### src/rtl/operand_fwd_stage.sv
// Registered ALU operand select: picks each operand from regfile, immediate, PC or the
// youngest matching in-flight result, and stalls decode on load-use hazards.

module operand_fwd_sel #(
  parameter int W    = 24,
  parameter int AW   = 4,
  parameter int NFWD = 2
) (
  input  logic [AW-1:0]      i_rs,
  input  logic [W-1:0]       i_rd,
  input  logic [NFWD-1:0]    i_fwd_valid,
  input  logic [NFWD*AW-1:0] i_fwd_addr,
  input  logic [NFWD*W-1:0]  i_fwd_data,
  output logic [W-1:0]       o_val
);
  // Scan oldest to youngest so the lowest matching index is the one that sticks.
  always_comb begin
    o_val = i_rd;
    for (int k = NFWD - 1; k >= 0; k--) begin
      if (i_rs != '0 && i_fwd_valid[k] && i_fwd_addr[k*AW +: AW] == i_rs)
        o_val = i_fwd_data[k*W +: W];
    end
  end
endmodule

module operand_fwd_stage #(
  parameter int W        = 24,
  parameter int AW       = 4,
  parameter int NFWD     = 2,
  parameter int LOAD_LAT = 2
) (
  input  logic               clk,
  input  logic               rst_n,
  input  logic               flush,
  input  logic               in_valid,
  output logic               in_ready,
  input  logic [AW-1:0]      in_rs1,
  input  logic [AW-1:0]      in_rs2,
  input  logic [AW-1:0]      in_rs3,
  input  logic [W-1:0]       in_rd1,
  input  logic [W-1:0]       in_rd2,
  input  logic [W-1:0]       in_rd3,
  input  logic [W-1:0]       in_imm,
  input  logic [W-1:0]       in_pc,
  input  logic               in_imm_src,
  input  logic               in_branch,
  input  logic               in_wr,
  input  logic [AW-1:0]      in_rd,
  input  logic               in_is_load,
  input  logic [NFWD-1:0]    fwd_valid,
  input  logic [NFWD*AW-1:0] fwd_addr,
  input  logic [NFWD*W-1:0]  fwd_data,
  output logic               out_valid,
  input  logic               out_ready,
  output logic [W-1:0]       out_op1,
  output logic [W-1:0]       out_op2,
  output logic [W-1:0]       out_op3,
  output logic               out_wr,
  output logic [AW-1:0]      out_rd,
  output logic               out_is_load,
  output logic [15:0]        stall_cnt
);
  localparam int CW = (LOAD_LAT < 1) ? 1 : $clog2(LOAD_LAT + 1);

  logic               r_out_valid;
  logic [W-1:0]       r_op1, r_op2, r_op3;
  logic               r_out_wr, r_out_is_load;
  logic [AW-1:0]      r_out_rd;
  logic [AW-1:0]      r_pend_rd;
  logic [CW-1:0]      r_pend_cnt;
  logic [15:0]        r_stall_cnt;

  logic [2:0][AW-1:0] w_rs;
  logic [2:0][W-1:0]  w_rf;
  logic [2:0][W-1:0]  w_fv;
  logic [2:0]         w_used;
  logic [2:0]         w_haz;
  logic               w_hazard, w_ready, w_accept, w_handoff;

  assign w_rs   = {in_rs3, in_rs2, in_rs1};
  assign w_rf   = {in_rd3, in_rd2, in_rd1};
  assign w_used = {1'b1, !in_imm_src, !in_branch};

  for (genvar g = 0; g < 3; g++) begin : g_src
    operand_fwd_sel #(.W(W), .AW(AW), .NFWD(NFWD)) u_sel (
      .i_rs        (w_rs[g]),
      .i_rd        (w_rf[g]),
      .i_fwd_valid (fwd_valid),
      .i_fwd_addr  (fwd_addr),
      .i_fwd_data  (fwd_data),
      .o_val       (w_fv[g])
    );
    // A load still in the output register, or one whose result is not yet on a forward bus.
    assign w_haz[g] = w_used[g] && (w_rs[g] != '0) &&
                      ((r_out_valid && r_out_wr && r_out_is_load && r_out_rd == w_rs[g]) ||
                       ((r_pend_cnt != '0) && r_pend_rd == w_rs[g]));
  end

  assign w_hazard  = |w_haz;
  assign w_ready   = !flush && !w_hazard && (!r_out_valid || out_ready);
  assign w_accept  = in_valid && w_ready;
  assign w_handoff = r_out_valid && out_ready;

  always_ff @(posedge clk) begin
    if (!rst_n) begin
      r_out_valid   <= 1'b0;
      r_op1         <= '0;
      r_op2         <= '0;
      r_op3         <= '0;
      r_out_wr      <= 1'b0;
      r_out_rd      <= '0;
      r_out_is_load <= 1'b0;
      r_pend_rd     <= '0;
      r_pend_cnt    <= '0;
      r_stall_cnt   <= '0;
    end else begin
      if (in_valid && w_hazard && !flush && r_stall_cnt != 16'hFFFF)
        r_stall_cnt <= r_stall_cnt + 16'd1;
      if (flush) begin
        r_out_valid <= 1'b0;
        r_pend_cnt  <= '0;
      end else begin
        if (w_accept) begin
          r_out_valid   <= 1'b1;
          r_op1         <= in_branch  ? in_pc  : w_fv[0];
          r_op2         <= in_imm_src ? in_imm : w_fv[1];
          r_op3         <= w_fv[2];
          r_out_wr      <= in_wr;
          r_out_rd      <= in_rd;
          r_out_is_load <= in_is_load;
        end else if (out_ready) begin
          r_out_valid <= 1'b0;
        end
        if (w_handoff && r_out_wr && r_out_is_load) begin
          r_pend_rd  <= r_out_rd;
          r_pend_cnt <= CW'(LOAD_LAT);
        end else if (r_pend_cnt != '0) begin
          r_pend_cnt <= r_pend_cnt - 1'b1;
        end
      end
    end
  end

  assign in_ready    = w_ready;
  assign out_valid   = r_out_valid;
  assign out_op1     = r_op1;
  assign out_op2     = r_op2;
  assign out_op3     = r_op3;
  assign out_wr      = r_out_wr;
  assign out_rd      = r_out_rd;
  assign out_is_load = r_out_is_load;
  assign stall_cnt   = r_stall_cnt;
endmodule

### config.mk
export PLATFORM = asap7
export DESIGN_NAME = operand_fwd_stage
export DESIGN_NICKNAME = d
export VERILOG_FILES = /design/src/rtl/operand_fwd_stage.sv
export SDC_FILE = /design/constraint.sdc
export NUM_CORES = 1
export LEC_CHECK = 0
export BUFFER_PORTS_ARGS = -buffer_cell BUFx3_ASAP7_75t_R
export CAP_MARGIN = 20
export CORE_ASPECT_RATIO = 0.9
export CORE_MARGIN = 1
export CORE_UTILIZATION = 41
export CORNER = WC
export DETAILED_ROUTE_END_ITERATION = 8
export GPL_ROUTABILITY_DRIVEN = 1
export PLACE_DENSITY = 0.78
export REMOVE_ABC_BUFFERS = 1
export SLEW_MARGIN = 20
export SYNTH_ARGS = -nofsm -noshare
export SYNTH_HDL_FRONTEND = slang
export SYNTH_SLANG_ARGS = --single-unit
### constraint.sdc
# times in ps, capacitances in fF
create_clock -name clk -period 1550 [get_ports clk]
set_clock_uncertainty 5 [all_clocks]
set_input_delay 77.5 -clock clk [delete_from_list [all_inputs] [get_ports clk]]
set_output_delay 77.5 -clock clk [all_outputs]
set_load 0.5 [all_outputs]
### asap7_excerpts/config.mk
# Excerpt of asap7/config.mk
# The design's config.mk overrides what is set with ?=.
export DONT_USE_CELLS          = *x1p*_ASAP7* *xp*_ASAP7*
export DONT_USE_CELLS          += SDF* ICG*
export IO_PLACER_H             ?= M4
export IO_PLACER_V             ?= M5
export MIN_ROUTING_LAYER       ?= M2
export MIN_CLK_ROUTING_LAYER   ?= M4
export MAX_ROUTING_LAYER       ?= M7
### asap7_excerpts/tech.lef
# Excerpt of asap7/lef/asap7_tech_1x_201209.lef
LAYER M1
  TYPE ROUTING ;
  DIRECTION VERTICAL ;
  PITCH 0.036 ;
  WIDTH 0.018 ;
END M1
LAYER M2
  TYPE ROUTING ;
  DIRECTION HORIZONTAL ;
  WIDTH 0.018 ;
  PITCH 0.045 0.036 ;
END M2
LAYER M3
  TYPE ROUTING ;
  DIRECTION VERTICAL ;
  PITCH 0.036 ;
  WIDTH 0.018 ;
END M3
LAYER M4
  TYPE ROUTING ;
  DIRECTION HORIZONTAL ;
  PITCH 0.048 ;
  WIDTH 0.024 ;
END M4
LAYER M5
  TYPE ROUTING ;
  DIRECTION VERTICAL ;
  PITCH 0.048 ;
  WIDTH 0.024 ;
END M5
LAYER M6
  TYPE ROUTING ;
  DIRECTION HORIZONTAL ;
  PITCH 0.064 ;
  WIDTH 0.032 ;
END M6
LAYER M7
  TYPE ROUTING ;
  DIRECTION VERTICAL ;
  PITCH 0.064 ;
  WIDTH 0.032 ;
  TYPE ROUTING ;
  DIRECTION VERTICAL ;
END M7
# Excerpt of asap7/lef/asap7sc7p5t_28_R_1x_220121a.lef
SITE asap7sc7p5t
  CLASS CORE ;
  SIZE 0.054 BY 0.270 ;
END asap7sc7p5t
### asap7_excerpts/setRC.tcl
# Excerpt of asap7/setRC.tcl
# kohm/um and fF/um, for estimates until the routed wires are extracted.
set_layer_rc -layer M2 -resistance 4.62311E-02 -capacitance 1.84542E-01
set_layer_rc -layer M3 -resistance 3.63251E-02 -capacitance 1.53955E-01
set_layer_rc -layer M4 -resistance 2.03083E-02 -capacitance 1.89434E-01
set_layer_rc -layer M5 -resistance 1.93005E-02 -capacitance 1.71593E-01
set_layer_rc -layer M6 -resistance 1.18619E-02 -capacitance 1.76146E-01
set_layer_rc -layer M7 -resistance 1.25311E-02 -capacitance 1.47030E-01
set_wire_rc -signal -resistance 3.23151E-02 -capacitance 1.73323E-01
set_wire_rc -clock -resistance 5.13971E-02 -capacitance 1.44549E-01
### asap7_excerpts/cells.lib
/* Excerpt of the cell library that the flow read, with its values unchanged. It holds, for a
   selection of cell families, the type with the most instances after synthesis (run 1). It also
   covers part of the worst setup path after layout (run 1). Some of that path's arcs have their
   delay table, in full. Of an arc's conditions, only those that set its delay on the path are kept.
   Units and nominal conditions, the same in each file, are given once. Everything else is left out.
   */
/* asap7/lib/NLDM/asap7sc7p5t_INVBUF_RVT_SS_nldm_220122.lib.gz */
library (asap7sc7p5t_INVBUF_RVT_SS_nldm_211120) {
  delay_model : table_lookup;
  capacitive_load_unit (1,ff);
  leakage_power_unit : "1pW";
  time_unit : "1ps";
  voltage_unit : "1V";
  nom_temperature : 100;
  nom_voltage : 0.63;
  operating_conditions (PVT_0P63V_100C) {
    process : 1;
    temperature : 100;
    voltage : 0.63;
  }
  lu_table_template (delay_template_7x7_x1) {
    variable_1 : input_net_transition;
    variable_2 : total_output_net_capacitance;
  }
  cell (INVx1_ASAP7_75t_R) {
    area : 0.04374;
    leakage_power () {
      value : 707.158;
    }
    pin (Y) {
      direction : output;
      function : "!A";
      max_capacitance : 46.08;
      timing () {
        related_pin : "A";
        timing_sense : negative_unate;
        timing_type : combinational;
        cell_fall (delay_template_7x7_x1) {
          index_1 ("5, 10, 20, 40, 80, 160, 320");
          index_2 ("0.72, 1.44, 2.88, 5.76, 11.52, 23.04, 46.08");
          values ( \
            "8.10077, 11.6397, 18.61, 32.5206, 60.4052, 116.053, 227.272", \
            "10.0385, 13.475, 20.5114, 34.4091, 62.2385, 117.783, 229.035", \
            "13.3213, 17.2632, 24.2587, 38.2193, 66.037, 121.527, 232.688", \
            "17.9629, 23.5335, 31.9242, 45.8725, 73.6283, 129.002, 240.03", \
            "24.2246, 32.2549, 44.0278, 61.344, 89.3587, 144.255, 254.776", \
            "32.7812, 43.8698, 60.0924, 84.6722, 119.795, 176.055, 286.655", \
            "43.8774, 59.4999, 82.2933, 116.631, 166.354, 236.966, 349.355" \
          );
        }
      }
    }
    pin (A) {
      direction : input;
      capacitance : 0.578766;
    }
  }
}
/* asap7/lib/NLDM/asap7sc7p5t_OA_RVT_SS_nldm_211120.lib.gz */
library (asap7sc7p5t_OA_RVT_SS_nldm_211120) {
  cell (OA211x2_ASAP7_75t_R) {
    area : 0.11664;
    leakage_power () {
      value : 2244.72;
    }
    pin (Y) {
      direction : output;
      function : "(A1 * B * C) + (A2 * B * C)";
      max_capacitance : 92.16;
    }
    pin (A1) {
      direction : input;
      capacitance : 0.452518;
    }
    pin (A2) {
      direction : input;
      capacitance : 0.481403;
    }
    pin (B) {
      direction : input;
      capacitance : 0.364942;
    }
    pin (C) {
      direction : input;
      capacitance : 0.375156;
    }
  }
}
/* asap7/lib/NLDM/asap7sc7p5t_SEQ_RVT_SS_nldm_220123.lib */
library (asap7sc7p5t_SEQ_RVT_SS_nldm_220123) {
  cell (DFFHQNx1_ASAP7_75t_R) {
    area : 0.2916;
    leakage_power () {
      value : 3148.24;
    }
    pin (QN) {
      direction : output;
      function : "IQN";
      max_capacitance : 46.08;
    }
    pin (CLK) {
      direction : input;
      capacitance : 0.446638;
    }
    pin (D) {
      direction : input;
      capacitance : 0.524726;
    }
    ff (IQN,IQNN) {
      clocked_on : "CLK";
      next_state : "!D";
    }
  }
}
/* asap7/lib/NLDM/asap7sc7p5t_SIMPLE_RVT_SS_nldm_211120.lib.gz */
library (asap7sc7p5t_SIMPLE_RVT_SS_nldm_211120) {
  lu_table_template (delay_template_7x7_x1) {
    variable_1 : input_net_transition;
    variable_2 : total_output_net_capacitance;
  }
  cell (AND2x2_ASAP7_75t_R) {
    area : 0.08748;
    leakage_power () {
      value : 2258.46;
    }
    pin (Y) {
      direction : output;
      function : "(A * B)";
      max_capacitance : 92.16;
    }
    pin (A) {
      direction : input;
      capacitance : 0.447496;
    }
    pin (B) {
      direction : input;
      capacitance : 0.490388;
    }
  }
  cell (XOR2x2_ASAP7_75t_R) {
    area : 0.16038;
    pin (Y) {
      direction : output;
      function : "(A * !B) + (!A * B)";
      max_capacitance : 92.16;
      timing () {
        related_pin : "A";
        timing_sense : negative_unate;
        timing_type : combinational;
        when : "B";
        cell_rise (delay_template_7x7_x1) {
          index_1 ("5, 10, 20, 40, 80, 160, 320");
          index_2 ("1.44, 2.88, 5.76, 11.52, 23.04, 46.08, 92.16");
          values ( \
            "47.5605, 53.5612, 63.8942, 82.9844, 120.149, 194.052, 341.592", \
            "49.1874, 55.1275, 65.463, 84.6079, 121.832, 195.676, 343.227", \
            "52.5122, 58.5064, 68.843, 87.9281, 125.101, 199.002, 346.553", \
            "58.6494, 64.6361, 74.9699, 94.0631, 131.24, 205.132, 352.692", \
            "67.591, 73.5733, 83.9488, 103.033, 140.192, 214.093, 361.64", \
            "80.065, 86.0556, 96.3892, 115.474, 152.555, 226.491, 374.028", \
            "97.1441, 103.199, 113.57, 132.699, 169.881, 243.663, 391.264" \
          );
        }
      }
    }
    pin (A) {
      direction : input;
      capacitance : 0.847255;
    }
    pin (B) {
      direction : input;
      capacitance : 0.901156;
    }
  }
}
== Word level (Yosys, flattened, before mapping) ==
Cells that the tools add are included.
Operators by class
  add/sub/neg operators: 2
  equality and inequality tests: 13
  muxes and demuxes: 12
  bitwise gates (word level): 2
  reduce and logical (&&, ||, !) cells: 54
Operators with widths (number)
  24-bit 2-to-1 mux: 8
  4-bit == test: 12
  1-bit logical AND: 34
  16-bit by 1-bit adder with 16-bit output (second input constant): 1
  16-bit inequality test (second input constant): 1
  4-bit nonzero test: 3
  2-bit nonzero test: 3
  3-bit OR reduction: 2
  1-bit zero test: 5
  1-bit logical OR: 4
  2-bit 2-to-1 mux: 2
  2-bit AND reduction: 2
  1-bit 2-to-1 mux: 2
  1-bit inverter: 2
  2-bit OR reduction: 1
  2-bit by 1-bit subtractor with 2-bit output (second input constant): 1
Word-level totals
  register bits: 101
  input port bits: 203
  output and inout bits: 96
  logic and storage cells: 94

== Logic depth before layout (Yosys ltp) ==
Gate-level depths: netlist (run 1).
  word-level depth: 11
  mapped depth: 10
  depth with buffers taken out: 6

== Hierarchy ==
A second synthesis (run 1) with hierarchy kept.
Unflattened totals
  cells, all modules: 1112
  area total of the unflattened synthesis: 131.876 µm²
Modules (own cells, without submodules)
  operand_fwd_stage: times used 1, cells an instance 725, area an instance 84.243 µm², sequential area each 29.452 µm²
  operand_fwd_sel: times used 3, cells an instance 129, area an instance 15.878 µm², sequential area each 0.000 µm²

== Worst setup path before layout (run 1) ==
No wires, ideal clock.
  path type: input port to output port
  start: input in_rs1[3]
  end: output in_ready
  data arrival time: 484.9 ps
  required time: 1467.5 ps
  path slack: 982.6 ps
  cell stages on the path: 9
  cell sequence: BUFx6f OR4x2 OA211x2 AO211x2 BUFx4f BUFx3 BUFx3 OR3x1 INVx1
Between the ends
  cells in the longest elaborated chain, start to end: 8
  elaborated cells on any way between the ends: 12
  those cells by class: 2 x eq/ne; 10 x reduce/logical
Ends and longest elaborated chain
  from (decl): RTL line 37  | input logic [AW-1:0] in_rs1,
  4-bit == test, on equally long branches: RTL line 95, 96
  1-bit logical AND, on equally long branches: RTL line 95, 96
  1-bit logical OR: RTL line 95  | ((r_out_valid && r_out_wr && r_out_is_load && r_out_rd == w_rs[g]) ||
  1-bit logical AND *: RTL line 94  | assign w_haz[g] = w_used[g] && (w_rs[g] != '0) &&
  3-bit OR reduction *: RTL line 99  | assign w_hazard = |w_haz;
  1-bit zero test *: RTL line 100  | assign w_ready = !flush && !w_hazard && (!r_out_valid || out_ready);
  1-bit logical AND * (2 in a row): RTL line 100
  to (decl): RTL line 36  | output logic in_ready,
Every way passes the cells marked *; elsewhere a longest branch is shown, timed or not.

== Final worst setup path (run 1) ==
  start: register r_out_rd[3], in the netlist out_rd[3]
  end: output in_ready
Between the ends
  cells in the longest elaborated chain, start to end: 8
  elaborated cells on any way between the ends: 16
  those cells by class: 3 x eq/ne; 13 x reduce/logical
Ends and longest elaborated chain
  from (decl): RTL line 68  | logic [AW-1:0] r_out_rd;
  from (signal assigned): RTL line 129  | r_out_rd <= in_rd;
  4-bit == test: RTL line 95
  1-bit logical AND: RTL line 95
  1-bit logical OR: RTL line 95
  1-bit logical AND: RTL line 94
  3-bit OR reduction *: RTL line 99
  1-bit zero test *: RTL line 100
  1-bit logical AND * (2 in a row): RTL line 100
Marks and branches as above.

== Use of the excerpt's cells after synthesis (run 1) ==
Instances and area
  OA211x2: number 109, area of all instances 12.714 µm²
  INVx1: number 108, area of all instances 4.724 µm²
  AND2x2: number 102, area of all instances 8.923 µm²
  DFFHQNx1: number 101, area of all instances 29.452 µm²
  XOR2x2: number 32, area of all instances 5.132 µm²
  types not in the excerpt (28): number 607, area of all instances 62.650 µm²
  total: number 1059, area of all instances 123.595 µm²

== Slew, load and delay along the final worst setup path (run 1) ==
Loads are pin plus wire capacitance. Wire resistance can move a delay away from a plain table lookup.
Start of the path
  path type: flip-flop to output port
  clock arrival at the launching flip-flop: 99.5 ps
Arcs
  DFFHQNx1: arc CLK->QN, edges rise->fall, input wire delay 0.0 ps, input transition 47.4 ps, fanout 5, output load 5.06 fF, arc delay 118.7 ps, arrival at the output 218.2 ps
  XOR2x2: arc A->Y, edges fall->rise, input wire delay 0.7 ps, input transition 78.6 ps, fanout 1, output load 0.59 fF, arc delay 63.7 ps, arrival at the output 282.7 ps
  AND5x1: arc D->Y, edges rise->rise, input wire delay 0.0 ps, input transition 15.6 ps, fanout 1, output load 0.60 fF, arc delay 59.6 ps, arrival at the output 342.3 ps
  OA211x2: arc A1->Y, edges rise->rise, input wire delay 0.0 ps, input transition 24.3 ps, fanout 2, output load 1.94 fF, arc delay 45.7 ps, arrival at the output 388.1 ps
  AO211x2: arc C->Y, edges rise->rise, input wire delay 0.3 ps, input transition 26.2 ps, fanout 40, output load 31.49 fF, arc delay 133.1 ps, arrival at the output 521.4 ps
  OR3x1: arc B->Y, edges rise->rise, input wire delay 4.1 ps, input transition 245.6 ps, fanout 1, output load 0.64 fF, arc delay 56.4 ps, arrival at the output 582.0 ps
  INVx1: arc A->Y, edges rise->fall, input wire delay 0.0 ps, input transition 20.2 ps, fanout 1, output load 0.60 fF, arc delay 12.7 ps, arrival at the output 594.7 ps
  BUFx3: arc A->Y, edges fall->fall, input wire delay 0.0 ps, input transition 11.6 ps, fanout 1, output load 0.71 fF, arc delay 25.3 ps, arrival at the output 620.0 ps
End of the path
  data arrival time: 620.1 ps
  required time: 1467.5 ps
  path slack: 847.4 ps

==> impl_metrics.csv, run 1 <==
group,metric,value,unit
placement,pre_cts_slack,779.4,ps
global_route,grt_overflow_total,0,
sta,finalCritPeriodShare,45.33,%
detailed_routing,drc,0,
synth,post_synth_instance_area,123.6,um^2
cells_and_area,area_delta_synth_final,16.13,%
hold_path,worstHoldPathCells,3,
synth,synth-async-reset-ratio,0,%
global_route,grtUsageTotal,12.38,%
synth,yosys_register_bits,101,
synth,synth_cells,1059,
synth,yosys-top-cells-area,"DFFHQNx1_ASAP7_75t_R 24%, OA211x2_ASAP7_75t_R 10%, AND2x2_ASAP7_75t_R 7.2%",
setup_path,crit-reg2reg-launch,"out_rd[3]",
detailed_routing,drt-wirelength-per-cell,2.952,um
detailed_routing,postRouteWirelength,4023,um
clock_tree,max-clock-path-buffers,2,
clock_tree,cts-hold-fix-buffers,0,
global_route,grt_first_pass_wirelength,5725,um
power_and_ir_drop,switching_share,28.99,%
setup_path,worst_r2r_endpoint,"out_op1[16]",
hold_path,min_path_type,"in2reg",
clock_tree,cts_root_buffer,"BUFx4_ASAP7_75t_R",
power_and_ir_drop,power.internal,0.0001142,W
detailed_routing,drt_first_pass_iters,4,
floorplan,core_rows,60,
sta,totalNegativeSetupSlack,0,ps
sta,max-slew-margin-rel,20.26,%
cells_and_area,multiInputGateArea,73.88,um^2
sta,hold_violations,0,
detailed_routing,initialDrtViolationCount,324,
setup_path,critical_path.max_fanout,40,
placement,dp.final_hpwl,2961,um
run,cap_viol_max_count,0,
sta,setup_slack_of_the_critical_path_after_layout,847.4,ps
sta,rsz0062_at_grt,"false",
clock_tree,h-tree-depth,3,
setup_path,crit_arrival,620,ps
cells_and_area,final-seq-area,29.45,um^2
hold_path,hold_path_startpoint,"flush",
synth,synth-seq-area-share,23.83,%
cells_and_area,n_fill_cell,1517,
power_and_ir_drop,ir_worst_vdd,0.0003944,V
hold_path,hold_path_end,"r_pend_cnt[1]",
floorplan,die-area,375.0,um^2
status,outcome,"completed",
detailed_routing,avgViaCountPerCell,8.375,
setup_path,crit_required,1468,ps
synth,avgSynthCellArea,0.1167,um^2
power_and_ir_drop,part_of_the_total_power_dissipated_in_sequential_elements,40.1,%
clock_tree,cts_resized,0,
placement,gp_routability_congestion,0.5839,
clock_tree,cts_sinks,101,
clock_tree,cts_tree,"built",
floorplan,die_x,20.30,um
placement,buffer_ports.inserted,298,
synth,postSynth.topFlopCell,"DFFHQNx1_ASAP7_75t_R",
setup_path,r2r_setup_slack,858,ps
sta,slew_viol_final,0,
detailed_routing,drtAntennaViolNets,0,
global_route,grt_max_degree,60,
cells_and_area,finish.net_count,1442,
synth,synth_warn,1,
floorplan,floorplan.die.height,18.47,um
sta,layout_min_cycle_time,702.6,ps
power_and_ir_drop,pwr-share-comb,33.7,%
setup_path,worstRegToRegCells,8,
global_route,grt_pass1_vias,10096,
cells_and_area,final_core_util,48.54,%
sta,finalSetupViolations,0,
setup_path,endpoint_kind,"output pin",
floorplan,floorplan.initialDensity,41.80,%
power_and_ir_drop,power.leakage,1943,nW
clock_tree,worst_setup_hold_path_clk_slew,47,ps
clock_tree,clkLatencyLatePin,101,ps
detailed_routing,wl_m2,1403,um
power_and_ir_drop,power-per-cell-area,1139,mW/mm^2
power_and_ir_drop,p_clk_share,26.2,%
cells_and_area,drive_above_1_share,53.98,%
sta,tightest_slew,255.2,ps
power_and_ir_drop,net_switching_power,0.00004740,W
detailed_routing,dr_wl_m3,1704,um
floorplan,num_io_pins,299,
setup_path,critical_path_class,"reg2out",
floorplan,core_area,295.7,um^2
synth,yosysTopAreaCellShare,23.83,%
detailed_routing,detailroute.via_count,11415,
cells_and_area,antenna-diode-count,0,
detailed_routing,wl_m4,612,um
clock_tree,post-cts-setup-buffer-count,0,
setup_path,worst_setup_path_start_kind,"flip-flop",
synth,synth_top_area_cell,"DFFHQNx1_ASAP7_75t_R",
power_and_ir_drop,finalPower,0.0001635,W
clock_tree,cts_inserted_buffers,9,
synth,synthDistinctLibCells,33,
sta,timing.fmax,1.423,GHz
[power by group through the flow]
stage	sequential [W]	combinational, W	clock (W)
final	0.0000656	0.0000551	0.0000428
after global routing	0.0000658	0.0000569	0.0000444
after CTS	0.0000656	0.0000542	0.0000428
after detailed placement	0.0000682	0.0000540	0
after global placement	0.0000682	0.0000533	0
after floorplan	0.0000681	0.0000298	0
[cell usage in the layout, fill, tap and decap left out, drive strengths merged, types with 48 or more instances in the layout]
cell | synthesis | routed
BUF | 162 | 342
AO32 | 48 | 48
OA21 | 50 | 50
INV | 108 | 110
DFFHQN | 101 | 101
AND3 | 53 | 53
OR5 | 50 | 50
OA211 | 109 | 109
OR3 | 52 | 52
AO21 | 62 | 62
AND2 | 106 | 106
[Yosys cell counts, types with 15 or more instances]
cell	count
AND3x1_ASAP7_75t_R	53
AO22x1_ASAP7_75t_R	25
BUFx3_ASAP7_75t_R	17
BUFx6f_ASAP7_75t_R	46
OA21x2_ASAP7_75t_R	50
AO21x1_ASAP7_75t_R	62
AO32x1_ASAP7_75t_R	48
OA211x2_ASAP7_75t_R	109
XOR2x2_ASAP7_75t_R	32
NAND2x1_ASAP7_75t_R	24
DFFHQNx1_ASAP7_75t_R	101
OR3x1_ASAP7_75t_R	52
XNOR2x2_ASAP7_75t_R	24
OR5x1_ASAP7_75t_R	50
OR4x1_ASAP7_75t_R	15
AND2x2_ASAP7_75t_R	102
INVx1_ASAP7_75t_R	108
BUFx2_ASAP7_75t_R	96
[per-stage QoR]
stage / std cells / hold WS [ps] / area (um^2)
after floorplan: 897 / 75.36 / 108.1
after global placement: 1334 / 100.8 / 139.0
after detailed placement: 1340 / 103.1 / 140.0
after CTS: 1355 / 12.08 / 142.6
after global routing: 1363 / 10.92 / 143.5
final: 1363 / 15.47 / 143.5
[sequential cells by signal (all words and copies together), names as in the netlist]
| register | flops |
|---|---|
| stall_cnt | 16 |
| out_rd | 4 |
| out_valid | 1 |
| out_wr | 1 |
| out_op2 | 24 |
| r_pend_cnt | 2 |
| out_op1 | 24 |
| out_op3 | 24 |
| out_is_load | 1 |
| r_pend_rd | 4 |
[cells by family (layout without fill, tap and decap cells)]
group                  count (synthesis)  in the layout  synth area share [%]
AND/OR/NAND/NOR                      329            329                 25.24
AO/OA/AOI/OAI                        299            299                 26.70
buffers and inverters                270            454                 16.40
flip-flops                           101            101                 23.83
XOR/XNOR                              60             60                 7.833
[worst max-delay path, cell delays in order (launching register included)]
cell	delay, ps
DFFHQNx1_ASAP7_75t_R	119
XOR2x2_ASAP7_75t_R	64
AND5x1_ASAP7_75t_R	60
OA211x2_ASAP7_75t_R	46
AO211x2_ASAP7_75t_R	133
OR3x1_ASAP7_75t_R	56
INVx1_ASAP7_75t_R	13
BUFx3_ASAP7_75t_R	25
[per-layer routing]
| layer | vias up | part of all wire [%] | track usage [%] |
|---|---|---|---|
| M1 | 4127 | - | - |
| M2 | 5869 | 35 | 28.57 |
| M3 | 1195 | 42 | 22.56 |
| M4 | 224 | 15 | 4.329 |
| M5 | 0 | 7.5 | 5.622 |
| M6 | 0 | 0 | 0 |
| M7 | - | 0 | 0 |
[area by class of cell]
class / instances / share of cell area [%]
multi-input cells: 688 / 51.47
clock inverters: 4 / 0.5689
inverters: 108 / 3.291
clock buffers: 11 / 1.249
flip-flops and latches: 101 / 20.52
well taps: 120 / 2.438
repair buffers: 331 / 20.46
[worst max-delay path by stage]
stage / to / depth (start not counted) / from / slack [ps]
after floorplan: out_op3[0] / 6 / out_rd[0] / 888
after global placement: stall_cnt[15] / 7 / in_branch / 753
after detailed placement: out_op1[16] / 8 / in_branch / 779
after CTS: in_ready / 7 / out_rd[0] / 842
after global routing: in_ready / 7 / out_rd[0] / 822
final: in_ready / 7 / out_rd[3] / 847
(Power assumes the default switching activity.)
==> run 2: changes to the inputs <==
ABC_AREA = 1   (was unset)
PLACE_DENSITY = 0.77   (was 0.78)
clock period = 675 ps   (was 1550 ps; I/O delays follow)
==> impl_metrics.csv, run 2 <==
group,metric,value,unit
status,outcome,"completed",
cells_and_area,mostFrequentLayoutCell,"OAI21x1_ASAP7_75t_R",
synth,synth-async-reset-ratio,0,%
floorplan,die_x,21.66,um
hold_path,min_path_type,"in2reg",
synth,avgSynthCellArea,0.1184,um^2
sta,finalCritPeriodShare,83.36,%
global_route,grt_use_m3,21.20,%
global_route,grt_pass1_vias,11293,
synth,yosysTopAreaCellShare,25.34,%
floorplan,floorplan.initialDensity,41.47,%
synth,synthDistinctLibCells,34,
sta,finalSetupViolations,0,
setup_path,critical_path_class,"reg2reg",
sta,tightest_slew,249.1,ps
clock_tree,cts_tree,"built",
clock_tree,cts_sinks,101,
global_route,grt_overflow_total,0,
placement,place_inst,1567,
sta,slew_viol_final,0,
run,cap_viol_max_count,0,
floorplan,num_io_pins,299,
synth,yosys-top-cells-area,"OAI21x1_ASAP7_75t_R 25%, DFFHQNx1_ASAP7_75t_R 21%, NOR2x2_ASAP7_75t_R 7.7%",
floorplan,die-area,426.7,um^2
setup_path,crit_arrival,637,ps
clock_tree,cts-hold-fix-buffers,130,
synth,yosys_register_bits,101,
sta,max-slew-margin-rel,22.15,%
synth,synth-seq-area-share,20.64,%
power_and_ir_drop,ir_worst_vdd,0.001289,V
detailed_routing,wl_m4,365,um
detailed_routing,avgViaCountPerCell,6.637,
cells_and_area,antenna-diode-count,0,
global_route,grt_first_pass_wirelength,5757,um
sta,layout_min_cycle_time,562.7,ps
global_route,grt_max_degree,67,
cells_and_area,mostFrequentLayoutCells,"310 x OAI21x1_ASAP7_75t_R, 301 x BUFx3_ASAP7_75t_R, 182 x INVx1_ASAP7_75t_R",
floorplan,core_area,344.0,um^2
cells_and_area,finish.net_count,1784,
detailed_routing,drt_first_pass_iters,3,
setup_path,worstSetupStartpoint,"r_pend_rd[0]",
floorplan,core_rows,65,
detailed_routing,drtAntennaViolNets,0,
floorplan,floorplan.die.height,19.70,um
setup_path,worst_setup_path_start_kind,"flip-flop",
sta,rsz0062_at_grt,"false",
placement,gp_routability_congestion,0.5870,
power_and_ir_drop,finalPower,0.0004037,W
sta,fin_worst_hold_slack,7.111,ps
clock_tree,worst_setup_hold_path_clk_slew,45,ps
cells_and_area,area_delta_synth_final,23.64,%
power_and_ir_drop,power-per-cell-area,2289,mW/mm^2
clock_tree,h-tree-depth,3,
clock_tree,cts_inserted_buffers,9,
detailed_routing,drt-wirelength-per-cell,2.156,um
cells_and_area,drive_above_1_share,44.67,%
synth,synth_commonest_cells,"310 x OAI21x1_ASAP7_75t_R, 184 x INVx1_ASAP7_75t_R, 101 x DFFHQNx1_ASAP7_75t_R",
power_and_ir_drop,power.leakage,2131,nW
detailed_routing,wl_m2,1365,um
synth,synth_top_area_cell,"OAI21x1_ASAP7_75t_R",
setup_path,crit_required,749,ps
clock_tree,post-cts-setup-buffer-count,0,
setup_path,r2r_setup_slack,112,ps
detailed_routing,detailroute.via_count,11382,
sta,totalNegativeSetupSlack,0,ps
synth,post_synth_instance_area,142.7,um^2
detailed_routing,postRouteWirelength,3698,um
global_route,grtUsageTotal,10.58,%
setup_path,critical_path.max_fanout,41,
detailed_routing,dr_wl_m3,1746,um
synth,synth_cells,1205,
clock_tree,cts_resized,0,
cells_and_area,layout.cells.non_filler,1715,
hold_path,hold_path_startpoint,"out_ready",
placement,dp.final_hpwl,2824,um
setup_path,crit-reg2reg-launch,"r_pend_rd[0]",
synth,synth_warn,1,
sta,hold_violations,0,
global_route,grt.busiest_layer,"M2",
synth,postSynth.topFlopCell,"DFFHQNx1_ASAP7_75t_R",
cells_and_area,n_fill_cell,1702,
placement,buffer_ports.inserted,298,
global_route,grt_use_m2,23.20,%
global_route,grt_util_m4,3.455,%
synth,yosysMostFrequentCell,"OAI21x1_ASAP7_75t_R",
clock_tree,max-clock-path-buffers,2,
setup_path,endpoint_kind,"flip-flop",
clock_tree,clkLatencyLatePin,100,ps
detailed_routing,drc,0,
detailed_routing,initialDrtViolationCount,144,
clock_tree,cts_root_buffer,"BUFx4_ASAP7_75t_R",
sta,timing.fmax,1.777,GHz
run 2: power by group:
group | leakage, nW | total (W) | internal [W] | switching, W
clock | 29.8 | 0.0000814 | 0.0000342 | 0.0000471
sequential | 273 | 0.000153 | 0.000148 | 0.00000470
combinational | 1830 | 0.000169 | 0.0000825 | 0.0000847
total | 2130 | 0.000404 | 0.000265 | 0.000137
run 2: final cells by class:
cell class                      instances  area (um^2)  area share [%]
Tap cell                              130        3.791           2.149
Sequential cell                       101        29.45           16.70
Clock buffer                           12        1.502          0.8513
Multi-Input combinational cell        828        94.68           53.67
Clock inverter                          3       0.2187          0.1240
Inverter                              186        8.238           4.670
Timing Repair Buffer                  455        38.52           21.84
run 2: worst max-delay path, cell delays in order (launching register included):
cell and delay (ps):
DFFHQNx1_ASAP7_75t_R 116, XNOR2x2_ASAP7_75t_R 70, NOR2x1_ASAP7_75t_R 21, NAND3x1_ASAP7_75t_R 19, AOI21x1_ASAP7_75t_R 37, NOR3x2_ASAP7_75t_R 43
NAND3x2_ASAP7_75t_R 35, BUFx6f_ASAP7_75t_R 40, BUFx6f_ASAP7_75t_R 55, OAI21x1_ASAP7_75t_R 26, BUFx2_ASAP7_75t_R 42, NOR2x2_ASAP7_75t_R 13
run 2: per-layer routing:
layer,part of all wire (%),vias to the layer above
M2,37,5940
M4,9.9,208
M5,6.0,0
M1,-,4531
M7,0,-
M3,47,703
M6,0,0
run 2: final timing paths:
path | end | depth (start not counted)
worst max-delay path | out_op2[15] | 11
worst min-delay path | r_pend_cnt[0] | 5
worst max register to register | out_op2[15] | 11
worst min register to register | stall_cnt[4] | 1
run 2: cells by family (layout without fill, tap and decap cells):
| logic type | count (synthesis) | after routing | synth area share, % |
|---|---|---|---|
| compound gates | 397 | 397 | 32.29 |
| simple gates | 379 | 379 | 28.19 |
| buf+inv | 276 | 656 | 13.00 |
| flops | 101 | 101 | 20.64 |
| xor+xnor | 52 | 52 | 5.876 |
run 2: metrics by stage:
step                      instance area, um^2  setup slack [ps]  utilization [%]
after floorplan                         132.3            -141.4                -
after global placement                  164.4             138.6            47.80
after detailed placement                164.7             127.9            47.87
after CTS                               175.9             115.5            51.13
after global routing                    176.4             87.18            51.28
final                                   176.4             112.3            51.28
==> run 3: changes to the inputs <==
PLACE_DENSITY = 0.79   (was 0.77)
clock period = 480 ps   (was 675 ps; I/O delays follow)
==> impl_metrics.csv, run 3 (synthesized netlist as in run 2, its figures left out) <==
group,metric,value,unit
run,cap_viol_max_count,0,
power_and_ir_drop,part_of_the_total_power_dissipated_in_sequential_elements,34.8,%
power_and_ir_drop,pwr-share-comb,42.5,%
clock_tree,worst_setup_hold_path_clk_slew,52,ps
global_route,grt_overflow_total,0,
power_and_ir_drop,power.leakage,2421,nW
setup_path,r2r_setup_slack,-29,ps
hold_path,worstHoldPathCells,6,
detailed_routing,dr_wl_m3,1926,um
status,violations,"negative setup slack",
cells_and_area,mostFrequentLayoutCell,"OAI21x1_ASAP7_75t_R",
detailed_routing,drt-wirelength-per-cell,2.113,um
setup_path,timing.critical_path.slowest_stage_cell,"DFFHQNx1_ASAP7_75t_R",
sta,layout_min_cycle_time,508.7,ps
power_and_ir_drop,finalPower,0.0006196,W
floorplan,core_rows,65,
global_route,grt_max_degree,39,
sta,slew_viol_final,0,
power_and_ir_drop,power.internal,0.0004085,W
power_and_ir_drop,p_clk_share,22.7,%
setup_path,crit_required,554,ps
setup_path,worstPathCellList,"XNOR2x2 > NOR2x1 > NAND3x1 > AOI21x1 > NOR3x2 > NAND3x2 > BUFx6f > BUFx12f > OAI21x1 > NOR2x2",
clock_tree,max-clock-path-buffers,2,
detailed_routing,postRouteWirelength,3930,um
sta,timing.fmax,1.966,GHz
cells_and_area,final_core_util,56.08,%
detailed_routing,wl_m2,1386,um
global_route,grtUsageTotal,10.92,%
detailed_routing,drc,0,
detailed_routing,detailroute.via_count,12113,
floorplan,floorplan.die.height,19.70,um
sta,max-slew-margin-rel,22.55,%
power_and_ir_drop,switching_share,33.68,%
cells_and_area,antenna-diode-count,0,
placement,dp.final_hpwl,2944,um
sta,finalSetupViolations,94,
placement,gp_routability_congestion,0.5811,
clock_tree,clkLatencyLatePin,103,ps
status,outcome,"complete, but fails checks",
global_route,grt_pass1_vias,11728,
clock_tree,h-tree-depth,3,
setup_path,slowest_delay,111,ps
cells_and_area,mostFrequentLayoutCells,"310 x OAI21x1_ASAP7_75t_R, 309 x BUFx3_ASAP7_75t_R, 247 x BUFx2_ASAP7_75t_R",
floorplan,core_area,344.0,um^2
cells_and_area,finish.net_count,1928,
floorplan,floorplan.initialDensity,41.47,%
setup_path,endpoint_kind,"flip-flop",
setup_path,cp_num_cells,10,
floorplan,die_x,21.66,um
clock_tree,cts_tree,"built",
sta,totalNegativeSetupSlack,-1819,ps
clock_tree,cts_sinks,101,
setup_path,buffer_and_inverter_count_on_the_worst_path,2,
setup_path,worstRegToRegCells,10,
detailed_routing,avgViaCountPerCell,6.512,
floorplan,num_io_pins,299,
placement,buffer_ports.inserted,298,
setup_path,crit_arrival,582,ps
setup_path,critical_path.max_fanout,7,
detailed_routing,initialDrtViolationCount,111,
cells_and_area,final-seq-area,29.45,um^2
detailed_routing,drt_first_pass_iters,3,
sta,finalCritPeriodShare,106.0,%
detailed_routing,drtAntennaViolNets,0,
setup_path,critical_path_class,"reg2reg",
sta,rsz0062_at_grt,"true",
setup_path,worst_setup_path_start_kind,"flip-flop",
power_and_ir_drop,ir_worst_vdd,0.001551,V
cells_and_area,drive_above_1_share,49.83,%
sta,setup_slack_of_the_critical_path_after_layout,-28.67,ps
setup_path,largest_delay_share_family_worst_path,"simple AND/OR/NAND/NOR gates",
clock_tree,cts_inserted_buffers,9,
power_and_ir_drop,power-per-cell-area,3211,mW/mm^2
sta,hold_violations,0,
clock_tree,cts_root_buffer,"BUFx4_ASAP7_75t_R",
detailed_routing,wl_m4,360,um
sta,tightest_slew,247.8,ps
cells_and_area,area_delta_synth_final,35.22,%
floorplan,die-area,426.7,um^2
hold_path,min_path_type,"in2reg",
global_route,grt_first_pass_wirelength,5958,um
cells_and_area,multiInputGateArea,95.85,um^2
cells_and_area,n_fill_cell,1653,
power_and_ir_drop,net_switching_power,0.0002087,W
-- run 3: cell types whose count changed in the layout (fill, tap and decap cells not counted), moves of 2 or more --
cell,previous run,this run
BUFx6f_ASAP7_75t_R,8,12
BUFx3_ASAP7_75t_R,301,309
NAND3x2_ASAP7_75t_R,3,10
BUFx2_ASAP7_75t_R,144,247
BUFx12f_ASAP7_75t_R,0,17
INVx3_ASAP7_75t_R,6,4
CKINVDCx5p33_ASAP7_75t_R,0,2
NAND3x1_ASAP7_75t_R,20,13
BUFx5_ASAP7_75t_R,1,6
BUFx4f_ASAP7_75t_R,1,8
-- run 3: repair_timing --
item | in CTS | in global routing
setup buffers | 7 | 4
cloned | 3 | 9
pin swaps | 8 | 68
hold buffers | 211 | 5
endpoints found under the hold margin | 85 | 4
endpoints found under the setup margin | 27 | 95
resized for setup | 33 | 39
-- run 3: layout make-up --
cell class	instances	area share (%)
well taps	130	1.965
clock inverters	5	0.4836
repair buffers	599	27.41
flip-flops and latches	101	15.26
multi-input cells	828	49.68
clock buffers	11	0.9295
inverters	186	4.270
-- run 3: worst paths after layout --
path	startpoint	endpoint
setup / recovery	r_pend_rd[3]	out_op1[17]
hold / removal	fwd_data[26]	out_op3[2]
setup reg to reg	r_pend_rd[3]	out_op1[17]
hold reg to reg	stall_cnt[4]	stall_cnt[4]
-- run 3: per-layer routing --
| metal | part of all wire (%) | vias to the layer above | global-route usage [%] |
|---|---|---|---|
| M1 | - | 4812 | - |
| M2 | 35 | 6358 | 23.48 |
| M3 | 49 | 731 | 22.61 |
| M4 | 9.2 | 212 | 2.789 |
| M5 | 6.5 | 0 | 4.090 |
| M6 | 0 | 0 | 0 |
| M7 | 0 | - | 0 |
-- run 3: metrics by stage --
stage	instance area (um^2)	hold slack, ps	worst slack (ps)	instances
after floorplan	132.3	19.54	-336.4	1115
after global placement	168.3	57.65	9.501	1605
after detailed placement	168.3	57.49	0.5606	1605
after CTS	188.7	0.01846	-30.16	1842
after global routing	192.9	0.2238	-42.29	1860
final	192.9	3.794	-28.67	1860
-- run 3: worst min-delay path: stages --
cell	delay, ps
BUFx3_ASAP7_75t_R	23
OAI21x1_ASAP7_75t_R	18
OAI21x1_ASAP7_75t_R	12
BUFx2_ASAP7_75t_R	28
OAI21x1_ASAP7_75t_R	20
NOR2x2_ASAP7_75t_R	15
-- run 3: power by group through the flow --
stage	registers, W	clock network (W)	logic (W)
floorplan	0.000223	0	0.000149
global placement	0.000224	0	0.000223
detailed placement	0.000224	0	0.000225
CTS	0.000215	0.000142	0.000257
global route	0.000216	0.000148	0.000275
finish	0.000216	0.000140	0.000264
